## src/rtl/cla_pipe_adder.sv

```systemverilog
// Two-stage pipelined carry-lookahead adder/subtractor.
// S1 registers the effective operands; S2 resolves group and in-group carries
// and registers the sum plus word-level flags. Valid/ready handshake on both sides.
module cla_pipe_adder #(
  parameter int unsigned WIDTH = 16
) (
  input  logic             clk,
  input  logic             rst,
  input  logic             in_valid,
  output logic             in_ready,
  input  logic [WIDTH-1:0] a,
  input  logic [WIDTH-1:0] b,
  input  logic             cin,
  input  logic             sub,
  output logic             out_valid,
  input  logic             out_ready,
  output logic [WIDTH-1:0] sum,
  output logic             cout,
  output logic             ovf,
  output logic             zero,
  output logic             pg,
  output logic             gg
);

  localparam int NG = int'(WIDTH) / 4;

  if (WIDTH < 4 || (WIDTH % 4) != 0) begin : g_bad_width
    $error("cla_pipe_adder: WIDTH must be a multiple of 4 and at least 4");
  end

  // Stage 1 state
  logic             s1_valid_q;
  logic [WIDTH-1:0] s1_a_q;
  logic [WIDTH-1:0] s1_b_q;
  logic             s1_c0_q;

  // Stage 2 state
  logic             out_valid_q;
  logic [WIDTH-1:0] sum_q;
  logic             cout_q, ovf_q, zero_q, pg_q, gg_q;

  logic s2_load;
  logic in_xfer;

  // Stage 2 can take S1 whenever it is empty or being drained this cycle
  assign s2_load  = s1_valid_q && (!out_valid_q || out_ready);
  assign in_ready = !s1_valid_q || s2_load;
  assign in_xfer  = in_valid && in_ready;

  // S1 register: capture subtract-adjusted operands on an input transfer
  always_ff @(posedge clk or posedge rst) begin
    if (rst) begin
      s1_valid_q <= 1'b0;
      s1_a_q     <= '0;
      s1_b_q     <= '0;
      s1_c0_q    <= 1'b0;
    end else if (in_xfer) begin
      s1_valid_q <= 1'b1;
      s1_a_q     <= a;
      s1_b_q     <= sub ? ~b : b;
      s1_c0_q    <= sub ? ~cin : cin;
    end else if (s2_load) begin
      s1_valid_q <= 1'b0;
    end
  end

  logic [WIDTH-1:0] p, g;
  logic [NG-1:0]    grp_p, grp_g;

  assign p = s1_a_q ^ s1_b_q;
  assign g = s1_a_q & s1_b_q;

  // 4-bit group propagate/generate
  always_comb begin
    grp_p = '0;
    grp_g = '0;
    for (int j = 0; j < NG; j++) begin
      grp_p[j] = &p[4*j +: 4];
      grp_g[j] = g[4*j+3]
               | (p[4*j+3] & g[4*j+2])
               | (p[4*j+3] & p[4*j+2] & g[4*j+1])
               | (p[4*j+3] & p[4*j+2] & p[4*j+1] & g[4*j]);
    end
  end

  logic [NG:0] gcarry;
  logic        word_g;
  logic        grun;

  // Second-level lookahead: each group carry as a flat sum of products over lower groups
  always_comb begin
    gcarry = '0;
    word_g = 1'b0;
    grun   = 1'b0;
    for (int j = 0; j <= NG; j++) begin
      grun = 1'b1;
      for (int k = j - 1; k >= 0; k--) begin
        gcarry[j] = gcarry[j] | (grun & grp_g[k]);
        grun      = grun & grp_p[k];
      end
      gcarry[j] = gcarry[j] | (grun & s1_c0_q);
    end
    // Word generate is the same top-level expansion with the carry-in forced low
    grun = 1'b1;
    for (int k = NG - 1; k >= 0; k--) begin
      word_g = word_g | (grun & grp_g[k]);
      grun   = grun & grp_p[k];
    end
  end

  logic [WIDTH:0] carry;
  logic           brun;

  // In-group lookahead from each group's carry-in; carry[i] is the carry into bit i
  always_comb begin
    carry = '0;
    brun  = 1'b0;
    for (int j = 0; j < NG; j++) begin
      for (int i = 0; i < 4; i++) begin
        brun = 1'b1;
        for (int k = i - 1; k >= 0; k--) begin
          carry[4*j+i] = carry[4*j+i] | (brun & g[4*j+k]);
          brun         = brun & p[4*j+k];
        end
        carry[4*j+i] = carry[4*j+i] | (brun & gcarry[j]);
      end
    end
    carry[WIDTH] = gcarry[NG];
  end

  logic [WIDTH-1:0] sum_d;
  assign sum_d = p ^ carry[WIDTH-1:0];

  // S2 register: load from S1, or retire the held result on an output transfer
  always_ff @(posedge clk or posedge rst) begin
    if (rst) begin
      out_valid_q <= 1'b0;
      sum_q       <= '0;
      cout_q      <= 1'b0;
      ovf_q       <= 1'b0;
      zero_q      <= 1'b0;
      pg_q        <= 1'b0;
      gg_q        <= 1'b0;
    end else if (s2_load) begin
      out_valid_q <= 1'b1;
      sum_q       <= sum_d;
      cout_q      <= carry[WIDTH];
      ovf_q       <= carry[WIDTH-1] ^ carry[WIDTH];
      zero_q      <= (sum_d == '0);
      pg_q        <= &p;
      gg_q        <= word_g;
    end else if (out_valid_q && out_ready) begin
      out_valid_q <= 1'b0;
    end
  end

  assign out_valid = out_valid_q;
  assign sum       = sum_q;
  assign cout      = cout_q;
  assign ovf       = ovf_q;
  assign zero      = zero_q;
  assign pg        = pg_q;
  assign gg        = gg_q;

endmodule

```

## config.mk

```make
export PLATFORM = ihp-sg13g2
export DESIGN_NAME = cla_pipe_adder
export DESIGN_NICKNAME = d
export VERILOG_FILES = /design/src/rtl/cla_pipe_adder.sv
export SDC_FILE = /design/constraint.sdc
export NUM_CORES = 1
export LEC_CHECK = 0
export BUFFER_PORTS_ARGS = -buffer_cell sg13g2_buf_2
export CORE_MARGIN = 22
export CORE_UTILIZATION = 60
export DETAILED_ROUTE_END_ITERATION = 12
export PLACE_DENSITY = 0.93
export SLEW_MARGIN = 5
export SYNTH_ARGS = -nofsm -noshare
export SYNTH_HDL_FRONTEND = slang
export SYNTH_SLANG_ARGS = --single-unit
export TNS_END_PERCENT = 1
```

## constraint.sdc

```tcl
create_clock -name clk -period 3.5 [get_ports clk]
set_input_delay 0.35 -clock clk [delete_from_list [all_inputs] [get_ports clk]]
set_output_delay 0.35 -clock clk [all_outputs]
set_load 0.05 [all_outputs]
```

## Word-level counts from Yosys, hierarchy flattened

Cells that the tools add are included.

| cells by class | value |
|---|---|
| reduce and logical (&&, ||, !) cells | 15 |
| mux-type cells | 6 |
| bitwise logic cells | 124 |

Operator list:

| kind | count |
|---|---|
| $and 1x1->1 | 72 |
| $or 1x1->1 | 46 |
| $xor 16x16->16 | 2 |
| $and 16x16->16 | 1 |
| $logic_not 16->1 | 1 |
| $mux 16 | 1 |
| $not 16->16 | 1 |
| $reduce_and 16->1 | 1 |
| $reduce_and 4->1 | 4 |
| $mux 1 | 5 |
| $reduce_bool 2->1 | 2 |
| $logic_and 1x1->1 | 3 |
| $logic_not 1->1 | 2 |
| $logic_or 1x1->1 | 2 |
| $not 1->1 | 1 |
| $xor 1x1->1 | 1 |

| word-level totals | value |
|---|---|
| register bits after elaboration | 56 |
| word-level logic and storage cells | 156 |
| bits of input ports | 38 |

## Longest topological paths before layout

Gate-level depths: netlist (run 1).

| depth | value |
|---|---|
| depth after elaboration | 13 |
| mapped depth | 10 |
| mapped depth without buffers | 9 |

## Worst setup path before layout (run 1)

Ideal clock, no wire load.

| path | value |
|---|---|
| path kind | register to register |
| start | register s1_a_q[2] |
| end | register zero_q (netlist: zero) |
| arrival | 1.591 ns |
| slack | 1.792 ns |
| data required time | 3.383 ns |
| buffers on the path | 0 |
| stages on the path, launching flop included | 9 |
| library setup time | 0.117 ns |
| period minus slack after synthesis | 1.708 ns |
| path through | dfrbpq_1 > and2_2 > a221oi_1 > a22oi_1 > a221oi_1 > a221oi_1 > or4_1 > a221oi_1 > a21o_1 |

| between the ends | value |
|---|---|
| word-level cells in the longest chain between the ends | 12 |
| elaborated cells between the ends (all ways) | 51 |

Ends and longest elaborated chain:

| item | RTL line | RTL |
|---|---|---|
| start, declared | 33 | `logic [WIDTH-1:0] s1_a_q;` |
| start signal, assigned | 54 | `s1_a_q <= '0;` |
| start signal, assigned | 59 | `s1_a_q <= a;` |
| $and 16x16->16 or $xor 16x16->16 (tied branches) | 71, 70 |  |
| $and 1x1->1, on equally long branches | 80, 81, 82 |  |
| $or 1x1->1, or another cell as far along | 80 | `\| (p[4*j+3] & g[4*j+2])` |
| $or 1x1->1 or $and 1x1->1 (tied branches) | 81, 82 |  |
| $or 1x1->1 | 82 | `\| (p[4*j+3] & p[4*j+2] & p[4*j+1] & g[4*j]);` |
| $and 1x1->1 | 98 | `gcarry[j] = gcarry[j] \| (grun & grp_g[k]);` |
| $or 1x1->1 | 98 |  |
| $or 1x1->1 | 101 | `gcarry[j] = gcarry[j] \| (grun & s1_c0_q);` |
| $and 1x1->1 | 125 | `carry[4*j+i] = carry[4*j+i] \| (brun & gcarry[j]);` |
| $or 1x1->1 | 125 |  |
| $xor 16x16->16 (*) | 132 | `assign sum_d = p ^ carry[WIDTH-1:0];` |
| $logic_not 16->1 (*) | 149 | `zero_q <= (sum_d == '0);` |
| end signal, assigned | 149 |  |
| end, declared | 40 | `logic cout_q, ovf_q, zero_q, pg_q, gg_q;` |

Mark *: on every way between the ends. The rest lies on a longest branch, timed or not.
A chain may end at the register's enable or synchronous reset.

## Worst setup path after layout (run 1)

| path | value |
|---|---|
| start | register s1_b_q[0] |
| end | register zero_q (netlist: zero) |

| between the ends | value |
|---|---|
| word-level cells in the longest chain between the ends | 10 |
| elaborated cells between the ends (all ways) | 49 |

Ends and longest elaborated chain:

| item | RTL line | RTL |
|---|---|---|
| start, declared | 34 | `logic [WIDTH-1:0] s1_b_q;` |
| start signal, assigned | 60 | `s1_b_q <= sub ? ~b : b;` |
| $and 16x16->16 | 71 | `assign g = s1_a_q & s1_b_q;` |
| $and 1x1->1 | 82 |  |
| $or 1x1->1 | 82 |  |
| $and 1x1->1 | 98 |  |
| $or 1x1->1 | 98 |  |
| $or 1x1->1 | 101 |  |
| $and 1x1->1 | 125 |  |
| $or 1x1->1 | 125 |  |
| $xor 16x16->16 (*) | 132 |  |
| $logic_not 16->1 (*) | 149 |  |

Marks and branches as above.

==> results of run 1 <==
## report_power, final
part | internal [W] | switching, W | total [W]
clock network | 0.0000948 | 0.000126 | 0.000221
logic | 0.000265 | 0.000451 | 0.000716
registers | 0.00106 | 0.0000828 | 0.00114
total | 0.00142 | 0.000660 | 0.00208
## state kept, by name, summed over array words and instances, names as in the netlist
name and flops:
cout 1, gg 1, out_valid 1, ovf 1, pg 1, s1_a_q 16
s1_b_q 16, s1_c0_q 1, s1_valid_q 1, sum 16, zero 1
## final cells by class
cell class              count  area [µm²]
clock buffers               9         131
flip-flops and latches     56        2740
repair buffers             85         726
multi-input cells         288        3100
fillers                   481        3110
inverters                   9        49.0
## worst max-delay path, stage by stage, from the launching register on
cell      delay (ns)
dfrbpq_1        0.29
a21oi_2         0.09
or3_1           0.21
a22oi_1         0.20
a221oi_1        0.23
a221oi_1        0.35
or3_1           0.19
nand3_1         0.08
a221oi_1        0.15
a21o_1          0.13
## Yosys cell counts
library cell,number
a21o_1,6
a21o_2,1
a21oi_1,16
a21oi_2,1
a221oi_1,8
a22oi_1,5
and2_1,9
and2_2,1
and3_1,2
and4_1,1
buf_1,14
buf_4,1
buf_8,2
dfrbpq_1,56
inv_1,9
mux2_1,23
nand2_1,46
nand2b_1,6
nand3_1,7
nand3b_1,4
nand4_1,1
nor2_1,28
nor2b_1,1
nor3_1,6
nor4_1,10
o21ai_1,43
or2_1,9
or3_1,6
or4_1,1
xnor2_1,29
xor2_1,18
## kinds of logic after synthesis
group	synth area share (%)
mux	6.89
flops	45.3
simple gates	19.7
compound gates	13.4
xor+xnor	11.3
buf+inv	3.50
## worst max-delay path by stage
| stage | startpoint | endpoint | slack [ns] | depth (start not counted) |
|---|---|---|---|---|
| 5_1_grt | s1_a_q[2] | zero | 1.29 | 9 |
| 4_1_cts | s1_a_q[2] | zero | 1.49 | 9 |
| 3_3_place_gp | s1_a_q[2] | zero | 1.63 | 8 |
| 6_report | s1_b_q[0] | zero | 1.46 | 9 |
| 3_5_place_dp | s1_b_q[0] | zero | 1.52 | 9 |
| 2_1_floorplan | s1_a_q[2] | zero | 1.79 | 8 |
## metrics by stage
stage                     instances  setup slack (ns)
after floorplan                 370              1.79
after global placement          438              1.63
after detailed placement        438              1.52
after CTS                       447              1.49
after global routing            447              1.29
final                           447              1.46
## layer usage
layer,routed length [µm],vias to the layer above,track usage [%]
Metal5,55,-,0
Metal4,418,6,0.154
Metal3,5000,96,11.1
Metal2,5760,1336,18.9
Metal1,-,1482,-
## cell usage in the layout (no fill, tap or decap), drive strengths merged
cell type	n
nor2	28
a22oi	5
xnor2	29
nand2b	6
nand3b	4
nand2	46
or4	1
mux2	23
xor2	18
inv	9
buf	94
and2	10
dfrbpq	56
nor3	6
and4	1
nand3	7
a21oi	17
and3	2
or3	6
a21o	7
nor2b	1
nor4	10
o21ai	43
or2	9
a221oi	8
nand4	1
==> out/summary.txt, run 1 <==
R2r endpoint: zero
R2r setup slk: 1.46 ns
Area grow syn2layout: 11.4%
Placement Cell Area: 6620 µm²
Vias in the first global route: 2,876
Pin count of the biggest net entering global routing: 9
Critical path class: reg2reg
Max-cap viol count: 0
Routed wire length: 11,200 µm
CTS clock-pin slew for the worst setup and hold paths: 0.05 ns
Arr. time, crit path: 2.16 ns
PD cells: 308 nW/µm²
Post-CTS Setup Bufs: 0
Nets: 487
Pins Over Slew Limit: 0
Dominant cell type by area after synthesis: dfrbpq_1
Clock Latency Late Sink: 0.23 ns
Gate Count Post-Synth: 370
N_taps: 0
Worst Skew: 0.00589 ns
Max frequency: 490 MHz
Synth top area share: 45.3%
R2r startpoint: s1_b_q[0]
Core area: 9860 µm²
Unique masters post-synth: 31
Total Power: 0.00208 W
Port Buf Inserts: 60
Pins over their fanout limit: 0
Fin util: 68.5%
VDD IR-drop max: 0.00379 V
DRC Markers: 0
RSZ-0062 raised after global routing: false
DR vias/cell: 6.53
Final min period: 2.04 ns
Die area: 20,900 µm²
Die Span X: 145 µm
Drt first pass iters: 4
First-pass GRT wire length: 17,800 µm
Clock Path Buffers: 2
Hold path endpoint: sum[3]
Root Driver: buf_4
Num Clock Sinks: 56
FF-to-FF path depth: 9
Setup TNS: 0 ns
# diodes: 0
Area of the mapped netlist: 6060 µm²
Initial antenna violation count: 0
GPL Wtd Cong: 0.523
Leak pwr: 231 nW
Die Y: 145 µm
Worst Setup End Kind: flop
Finish-stage setup viols: 0
Initial core utilization: 61.5%
Seq/Total Area, Yosys: 45.3%
CTS resizes: 0
Share of cells above drive strength 1: 16.1%
HPWL Detailed: 9220 µm
Hold depth: 2
Quantity of hold-fixing buffers added after cts: 0
Synth Warn #: 1
GRT Util Overall: 7.29%
Critical Path Start Type: flop
Final hold viol count: 0
Status: completed
Max FO, Critical Path: 8
Yosys reg bits: 56
Final hold slack: 0.291 ns
HP Start: sum[3]
# IOs: 61
Relative max-transition margin: 84.9%
Worst-margin pin slew: 0.378 ns
Top cells by area, synth: dfrbpq_1 45%, xnor2_1 6.9%, mux2_1 6.9%, o21ai_1 6.4%, nand2_1 5.5%
Std cell rows: 26
Total grt overflow: 0
Hold Crit Class: reg2reg
CTS tree: built
Avg Synthesized Cell Area: 16.4 µm²
Post-route ant nets: 0
Critical Path RT: 3.62 ns
Final Cell Area: 6750 µm²
Syn Nets: 408
Vias: 2,920
H-tree Lvls: 3
Num CTS Buffers: 9
Post-DR wirelength/cell: 25.1 µm
Iter 0 DRT Violations: 133
Fin crit share: 58.3%
No activity file was read; power rests on OpenSTA's default activity.
==> inputs of run 2 (changes only) <==
- CORE_UTILIZATION: 60 -> 57
- PLACE_DENSITY: 0.93 -> 0.89
- clock period: 3.5 -> 1.9 ns (I/O delays scaled with it)
==> run 2 against run 1 <==
Maximum frequency is 12% higher. Global-route usage is 0.30 points lower. Utilization down 2.0 points. Critical path type unchanged. Non-clock buffer count up 22. Cell area is 3.2% higher. Highest routed layer unchanged. Worst setup slack got worse by 1.4 ns.
==> out/summary.txt, run 2 (synthesis results as in run 1) <==
N_taps: 0 (unchanged)
Die Y: 147 µm (+1.8%)
Initial antenna violation count: 0 (unchanged)
Final min period: 1.82 ns (-0.219 ns)
Port Buf Inserts: 60 (unchanged)
Arr. time, crit path: 1.95 ns (-0.21 ns)
PD cells: 561 nW/µm² (+82%)
First-pass GRT wire length: 17,100 µm (-3.5%)
Die area: 21,600 µm² (+3.6%)
# diodes: 0 (unchanged)
Setup TNS: 0 ns (unchanged)
R2r setup slk: 0.08 ns (-1.38 ns)
Final hold viol count: 0 (unchanged)
Most frequent cells in the layout: 66 x buf_2, 53 x dfrbpq_1, 45 x nand2_1
Clock Latency Late Sink: 0.24 ns (about the same)
Critical path class: reg2reg
R2r startpoint: s1_a_q[3]
Std cell rows: 27 (+3.8%)
Commonest non-fill, non-tap cell in the layout: buf_2
Initial core utilization: 57.8% (-3.7 points)
Post-DR wirelength/cell: 23.5 µm (-6.3%)
R2r endpoint: zero
Vias: 2,933 (+0.45%)
Die Span X: 147 µm (+1.8%)
GPL Wtd Cong: 0.528 (+0.88%)
Pin count of the biggest net entering global routing: 9 (unchanged)
DR vias/cell: 6.25 (-4.3%)
Fillers: 525 (+9.1%)
Sw Share: 31.8% (+0.088 points)
Pins over their fanout limit: 0 (unchanged)
Proportion of power drawn by the clock network: 10.7% (about the same)
Max-cap viol count: 0 (unchanged)
Iter 0 DRT Violations: 182 (+37%)
Drt first pass iters: 4 (unchanged)
Worst setup path startpoint: s1_a_q[3]
Max FO, Critical Path: 5 (-3)
# IOs: 61 (unchanged)
Inst Count DP: 448 (+2.3%)
GRT Util Overall: 6.98% (-0.30 points)
Placement Cell Area: 6700 µm² (+1.2%)
H-tree Lvls: 3 (unchanged)
FF-to-FF path depth: 11 (+2)
Final Cell Area: 6970 µm² (+3.2%)
CTS tree: built
Leak pwr: 260 nW (+13%)
DRC Markers: 0 (unchanged)
Critical Path RT: 2.02 ns (-1.60 ns)
Status: completed
Total grt overflow: 0 (unchanged)
Clock Path Buffers: 2 (unchanged)
Pint: 0.00267 W (+88%)
CTS clock-pin slew for the worst setup and hold paths: 0.05 ns (about the same)
Final cell count without fillers: 469 (+4.9%)
Critical Path Start Type: flop
Fin crit share: 95.9% (+38 points)
Pins Over Slew Limit: 0 (unchanged)
Psw: 0.00124 W (+88%)
Post-route ant nets: 0 (unchanged)
Num Clock Sinks: 56 (unchanged)
Core area: 10,500 µm² (+6.3%)
Worst Setup End Kind: flop
Multi-input gate area: 3130 µm² (+0.82%)
Routed wire length: 11,000 µm (-1.7%)
Storage element area: 2750 µm² (+0.20%)
Vias in the first global route: 2,857 (-0.66%)
Seq pwr share: 53.7% (-1.3 points)
Nets: 509 (+4.5%)
HPWL Detailed: 8950 µm (-2.9%)
Hold Crit Class: in2reg
Worst setup endpoint: zero
Area grow syn2layout: 15.0%
VDD IR-drop max: 0.00769 V (+100%)
Share of cells above drive strength 1: 18.1% (+2.0 points)
Max frequency: 549 MHz (+12%)
Num CTS Buffers: 9 (unchanged)
Finish-stage setup viols: 0 (unchanged)
Relative max-transition margin: 89.4% (+4.5 points)
Root Driver: buf_4
Worst-margin pin slew: 0.266 ns (-0.112 ns)
Final hold slack: 0.132 ns (-0.159 ns)
Worst Skew: 0.00708 ns (+0.00119 ns)
Part of the power in combinational logic: 35.7% (+1.3 points)
run 2: changes by cell type in the layout (fill, tap and decap cells not counted):
| cell | previous run | this run |
|---|---|---|
| nand2_2 | 0 | 1 |
| buf_2 | 60 | 66 |
| dfrbpq_2 | 0 | 3 |
| buf_8 | 0 | 1 |
| nand2_1 | 46 | 45 |
| buf_1 | 25 | 40 |
| nor4_2 | 0 | 2 |
| dfrbpq_1 | 56 | 53 |
| nor4_1 | 10 | 8 |
run 2: layer usage:
metal	GRT usage, %	routed length, µm	vias up
Metal5	0	8	-
Metal4	0.0648	372	2
Metal3	11.6	5220	77
Metal2	16.9	5440	1330
Metal1	-	-	1524
run 2: how the worst min path moves through the flow:
stage,from,end,slack [ns],cells after the start
3_5_place_dp,sum[11],sum[11],0.28,2
6_report,in_valid,s1_valid_q,0.13,2
3_3_place_gp,sum[11],sum[11],0.27,2
5_1_grt,a[2],s1_a_q[2],0.12,2
2_1_floorplan,s1_valid_q,out_valid,0.27,1
4_1_cts,in_valid,s1_valid_q,0.12,2
run 2: through the flow:
stage	worst slack [ns]	utilization [%]	power [W]
final	0.0778	66.5	0.00391
after global routing	-0.0325	66.5	0.00410
after CTS	0.0505	65.3	0.00388
after detailed placement	-0.0405	63.9	0.00346
after global placement	0.0943	63.9	0.00342
after floorplan	0.192	-	0.00309
run 2: worst max-delay path, stage by stage (launching register included):
cell and delay [ns]:
dfrbpq_2 0.20, or2_1 0.13, a221oi_1 0.19, a22oi_1 0.15, a221oi_1 0.18, buf_2 0.15, o21ai_1 0.13, buf_1 0.10
a21oi_1 0.08, nand3_1 0.10, a221oi_1 0.15, a21o_1 0.13
run 2: what timing repair did:
item                       4_1_cts  5_1_grt
pin swaps                        2       12
resized for setup                0        9
setup endpoints to repair        4        4
hold buffers                     0        0
setup buffers                    2       10
hold endpoints to repair         0        0
run 2: area by class of cell:
type	instances	area share, %
multi-input combinational	288	44.9
clock buffer	9	1.87
sequential	56	39.4
timing repair buffer	107	13.1
inverter	9	0.703
run 2: power groups by stage:
stage          Clock [W]  Sequential, W  Combinational [W]
2_1_floorplan          0        0.00238           0.000707
3_3_place_gp           0        0.00211            0.00131
3_5_place_dp           0        0.00212            0.00134
4_1_cts         0.000429        0.00210            0.00135
5_1_grt         0.000464        0.00213            0.00151
6_report        0.000418        0.00210            0.00140
==> inputs of run 3 (changes only) <==
- ABC_AREA: unset -> 1
- CORE_UTILIZATION: 57 -> 56
==> run 3 against run 2 <==
Combinational power decreased by 8%. Maximum frequency increased by 3.8%. Sequential cell count unchanged. Largest power group unchanged.
==> out/summary.txt, run 3 <==
Critical path class: reg2reg
# diodes: 0 (unchanged)
Area grow syn2layout: 15.5%
Proportion of power drawn by the clock network: 10.6% (about the same)
Max frequency: 569 MHz (+3.8%)
Buf/Inv on CP: 1 (-1)
CTS clock-pin slew for the worst setup and hold paths: 0.05 ns (about the same)
Fin util: 65.6% (-0.94 points)
DRC Markers: 0 (unchanged)
Yosys reg bits: 56 (unchanged)
Num Clock Sinks: 56 (unchanged)
Max-cap viol count: 0 (unchanged)
Pin count of the biggest net entering global routing: 9 (unchanged)
Std cell rows: 26 (-3.7%)
Drt first pass iters: 4 (unchanged)
# IOs: 61 (unchanged)
Synth Warn #: 1 (unchanged)
Unique masters post-synth: 23 (-26%)
Ys flop type: dfrbpq_1
Routed wire length: 9680 µm (-12%)
Synth top area share: 49.5% (+4.2 points)
Cell with the most instances after synthesis: nand2_1
Sw Share: 30.9% (-0.85 points)
Post-DR wirelength/cell: 22.3 µm (-5.3%)
Final min period: 1.76 ns (-0.0663 ns)
Port Buf Inserts: 60 (unchanged)
Total Power: 0.00380 W (-2.8%)
Die Span X: 143 µm (-2.5%)
Total grt overflow: 0 (unchanged)
Area of the mapped netlist: 5540 µm² (-8.5%)
Worst-margin pin slew: 0.282 ns (+0.0158 ns)
Iter 0 DRT Violations: 104 (-43%)
Pint: 0.00263 W (-1.6%)
GPL Wtd Cong: 0.493 (-6.5%)
Post-synthesis simple-gate area fraction: 22.0% (+2.3 points)
Pins over their fanout limit: 0 (unchanged)
CP top delay family: simple AND/OR/NAND/NOR gates
Avg Synthesized Cell Area: 16.2 µm² (-1.0%)
Core area: 9770 µm² (-6.9%)
Setup TNS: 0 ns (unchanged)
Dominant cell type by area after synthesis: dfrbpq_1
Pins Over Slew Limit: 0 (unchanged)
Final cell count without fillers: 434 (-7.5%)
Die Y: 143 µm (-2.5%)
Final hold viol count: 0 (unchanged)
Compound-Gate Fraction of Synth Area: 7.46% (-5.9 points)
CTS tree: built
Most frequent cells in the layout: 72 x nand2_1, 61 x buf_2, 52 x dfrbpq_1
Status: completed
Vias: 2,440 (-17%)
HPWL Detailed: 8030 µm (-10%)
Fin crit share: 92.4% (-3.5 points)
Root Driver: buf_4
Num CTS Buffers: 9 (unchanged)
Combinational family with the most area after synthesis: simple AND/OR/NAND/NOR gates
Gate Count Post-Synth: 342 (-7.6%)
Hold Crit Class: in2reg
Share of cells above drive strength 1: 23.5% (+5.4 points)
DR vias/cell: 5.62 (-10%)
Nets: 474 (-6.9%)
Seq/Total Area, Yosys: 49.5% (+4.2 points)
XOR/XNOR share of the synthesized area: 9.69% (-1.6 points)
Critical Path Start Type: flop
GRT Util Overall: 6.68% (-0.31 points)
Critical Path Max Stage Delay: 0.24 ns (+0.04 ns)
Initial antenna violation count: 0 (unchanged)
Part of the power in combinational logic: 33.9% (-1.8 points)
CP max-delay cell: dfrbpq_1
Leak pwr: 247 nW (-5.1%)
Clock Path Buffers: 2 (unchanged)
Seq pwr share: 55.5% (+1.8 points)
Most used cell, CP: nand2_2
H-tree Lvls: 3 (unchanged)
Commonest non-fill, non-tap cell in the layout: nand2_1
Initial core utilization: 56.8% (-1.0 points)
Top cells by area, synth: dfrbpq_1 49%, nand2_1 9.4%, mux2_1 7.5%, xnor2_1 7.1%, nor2_1 4.1%
Relative max-transition margin: 88.7% (-0.63 points)
Psw: 0.00118 W (-5.4%)
N_taps: 0 (unchanged)
Pre-CTS setup slack: 0.0607 ns (+0.101 ns)
Worst Setup End Kind: flop
Post-route ant nets: 0 (unchanged)
Inst Count DP: 419 (-6.5%)
Finish-stage setup viols: 0 (unchanged)
Worst Skew: 0.00367 ns (-0.00341 ns)
Synth top cells by count: 72 x nand2_1, 56 x dfrbpq_1, 31 x nor2_1
Syn Nets: 380 (-6.9%)
VDD IR-drop max: 0.00992 V (+29%)
Arr. time, crit path: 1.88 ns (-0.07 ns)
Critical path cell sequence: xor2_1, nand2_1, inv_1, nand2_2, nand2_2, nand3_1, nand2_2, nand2_2, nand2_2, nand3_1, nand2_2, xnor2_1, nor3_2, nor2b_2, nand2_2, nor2b_2, nand2_1, nand2_1
Die area: 20,600 µm² (-4.9%)
Clock Latency Late Sink: 0.24 ns (about the same)
Vias in the first global route: 2,470 (-14%)
First-pass GRT wire length: 15,100 µm (-12%)
Max FO, Critical Path: 4 (-1)
Setup ws final: 0.144 ns (+0.0663 ns)
Mux cell area share after synthesis: 7.53% (+0.64 points)
Critical Path RT: 2.03 ns (about the same)
PD cells: 594 nW/µm² (+5.8%)
Quantity of hold-fixing buffers added after cts: 0 (unchanged)
[run 3: cell count changes in the layout (fill, tap and decap cells not counted), moves of 7 or more]
cell,previous run,this run
nand2_2,1,18
a221oi_1,8,0
buf_1,40,33
nand2_1,45,72
or2_1,9,2
nor4_1,8,1
xor2_1,18,10
inv_1,9,20
o21ai_1,43,24
and2_1,9,0
[run 3: area by class of cell]
class,instances,area [µm²]
Clock buffer,9,131
Multi-Input combinational cell,252,2590
Timing Repair Buffer,94,793
Sequential cell,56,2750
Inverter,23,134
Fill cell,490,3360
[run 3: what timing repair did]
item | 4_1_cts | 5_1_grt
endpoints found under the setup margin | 0 | 3
hold endpoints to repair | 0 | 0
setup buffers | 0 | 6
resized for setup | 0 | 5
[run 3: path summary, 6_finish.rpt]
check                             end  cells past startpoint  slack, ns      start
setup / recovery                 zero                     18       0.14  s1_b_q[3]
setup reg to reg                 zero                     18       0.14  s1_b_q[3]
max in group asynchronous     sum[13]                      4       1.08        rst
hold reg to reg                sum[0]                      2       0.29     sum[0]
hold / removal             s1_a_q[14]                      2       0.14      a[14]
min in group asynchronous   s1_b_q[4]                      2       0.29        rst
[run 3: cell families after synthesis]
kind of cell | after synthesis
AO/OA/AOI/OAI | 44
buffers and inverters | 34
XOR/XNOR | 37
AND/OR/NAND/NOR | 148
flip-flops | 56
multiplexers | 23
[run 3: metrics by stage]
| stage | hold slack [ns] | area, µm² |
|---|---|---|
| after detailed placement | 0.281 | 6210 |
| after global placement | 0.279 | 6210 |
| after floorplan | 0.275 | 5540 |
| final | 0.141 | 6400 |
| after CTS | 0.127 | 6340 |
| after global routing | 0.111 | 6400 |
[run 3: power by group through the flow]
stage          Sequential (W)  Clock (W)  Combinational [W]
3_3_place_gp          0.00211          0            0.00124
4_1_cts               0.00211   0.000414            0.00128
2_1_floorplan         0.00241          0           0.000631
3_5_place_dp          0.00213          0            0.00127
5_1_grt               0.00214   0.000447            0.00140
6_report              0.00211   0.000404            0.00129
[run 3: metal layers]
metal   wire, µm  vias to the layer above  global-route usage [%]
Metal1         -                     1327                       -
Metal2      5360                     1072                    17.8
Metal3      4100                       41                    9.74
Metal4       219                        0                   0.257
Metal5         0                        -                       0
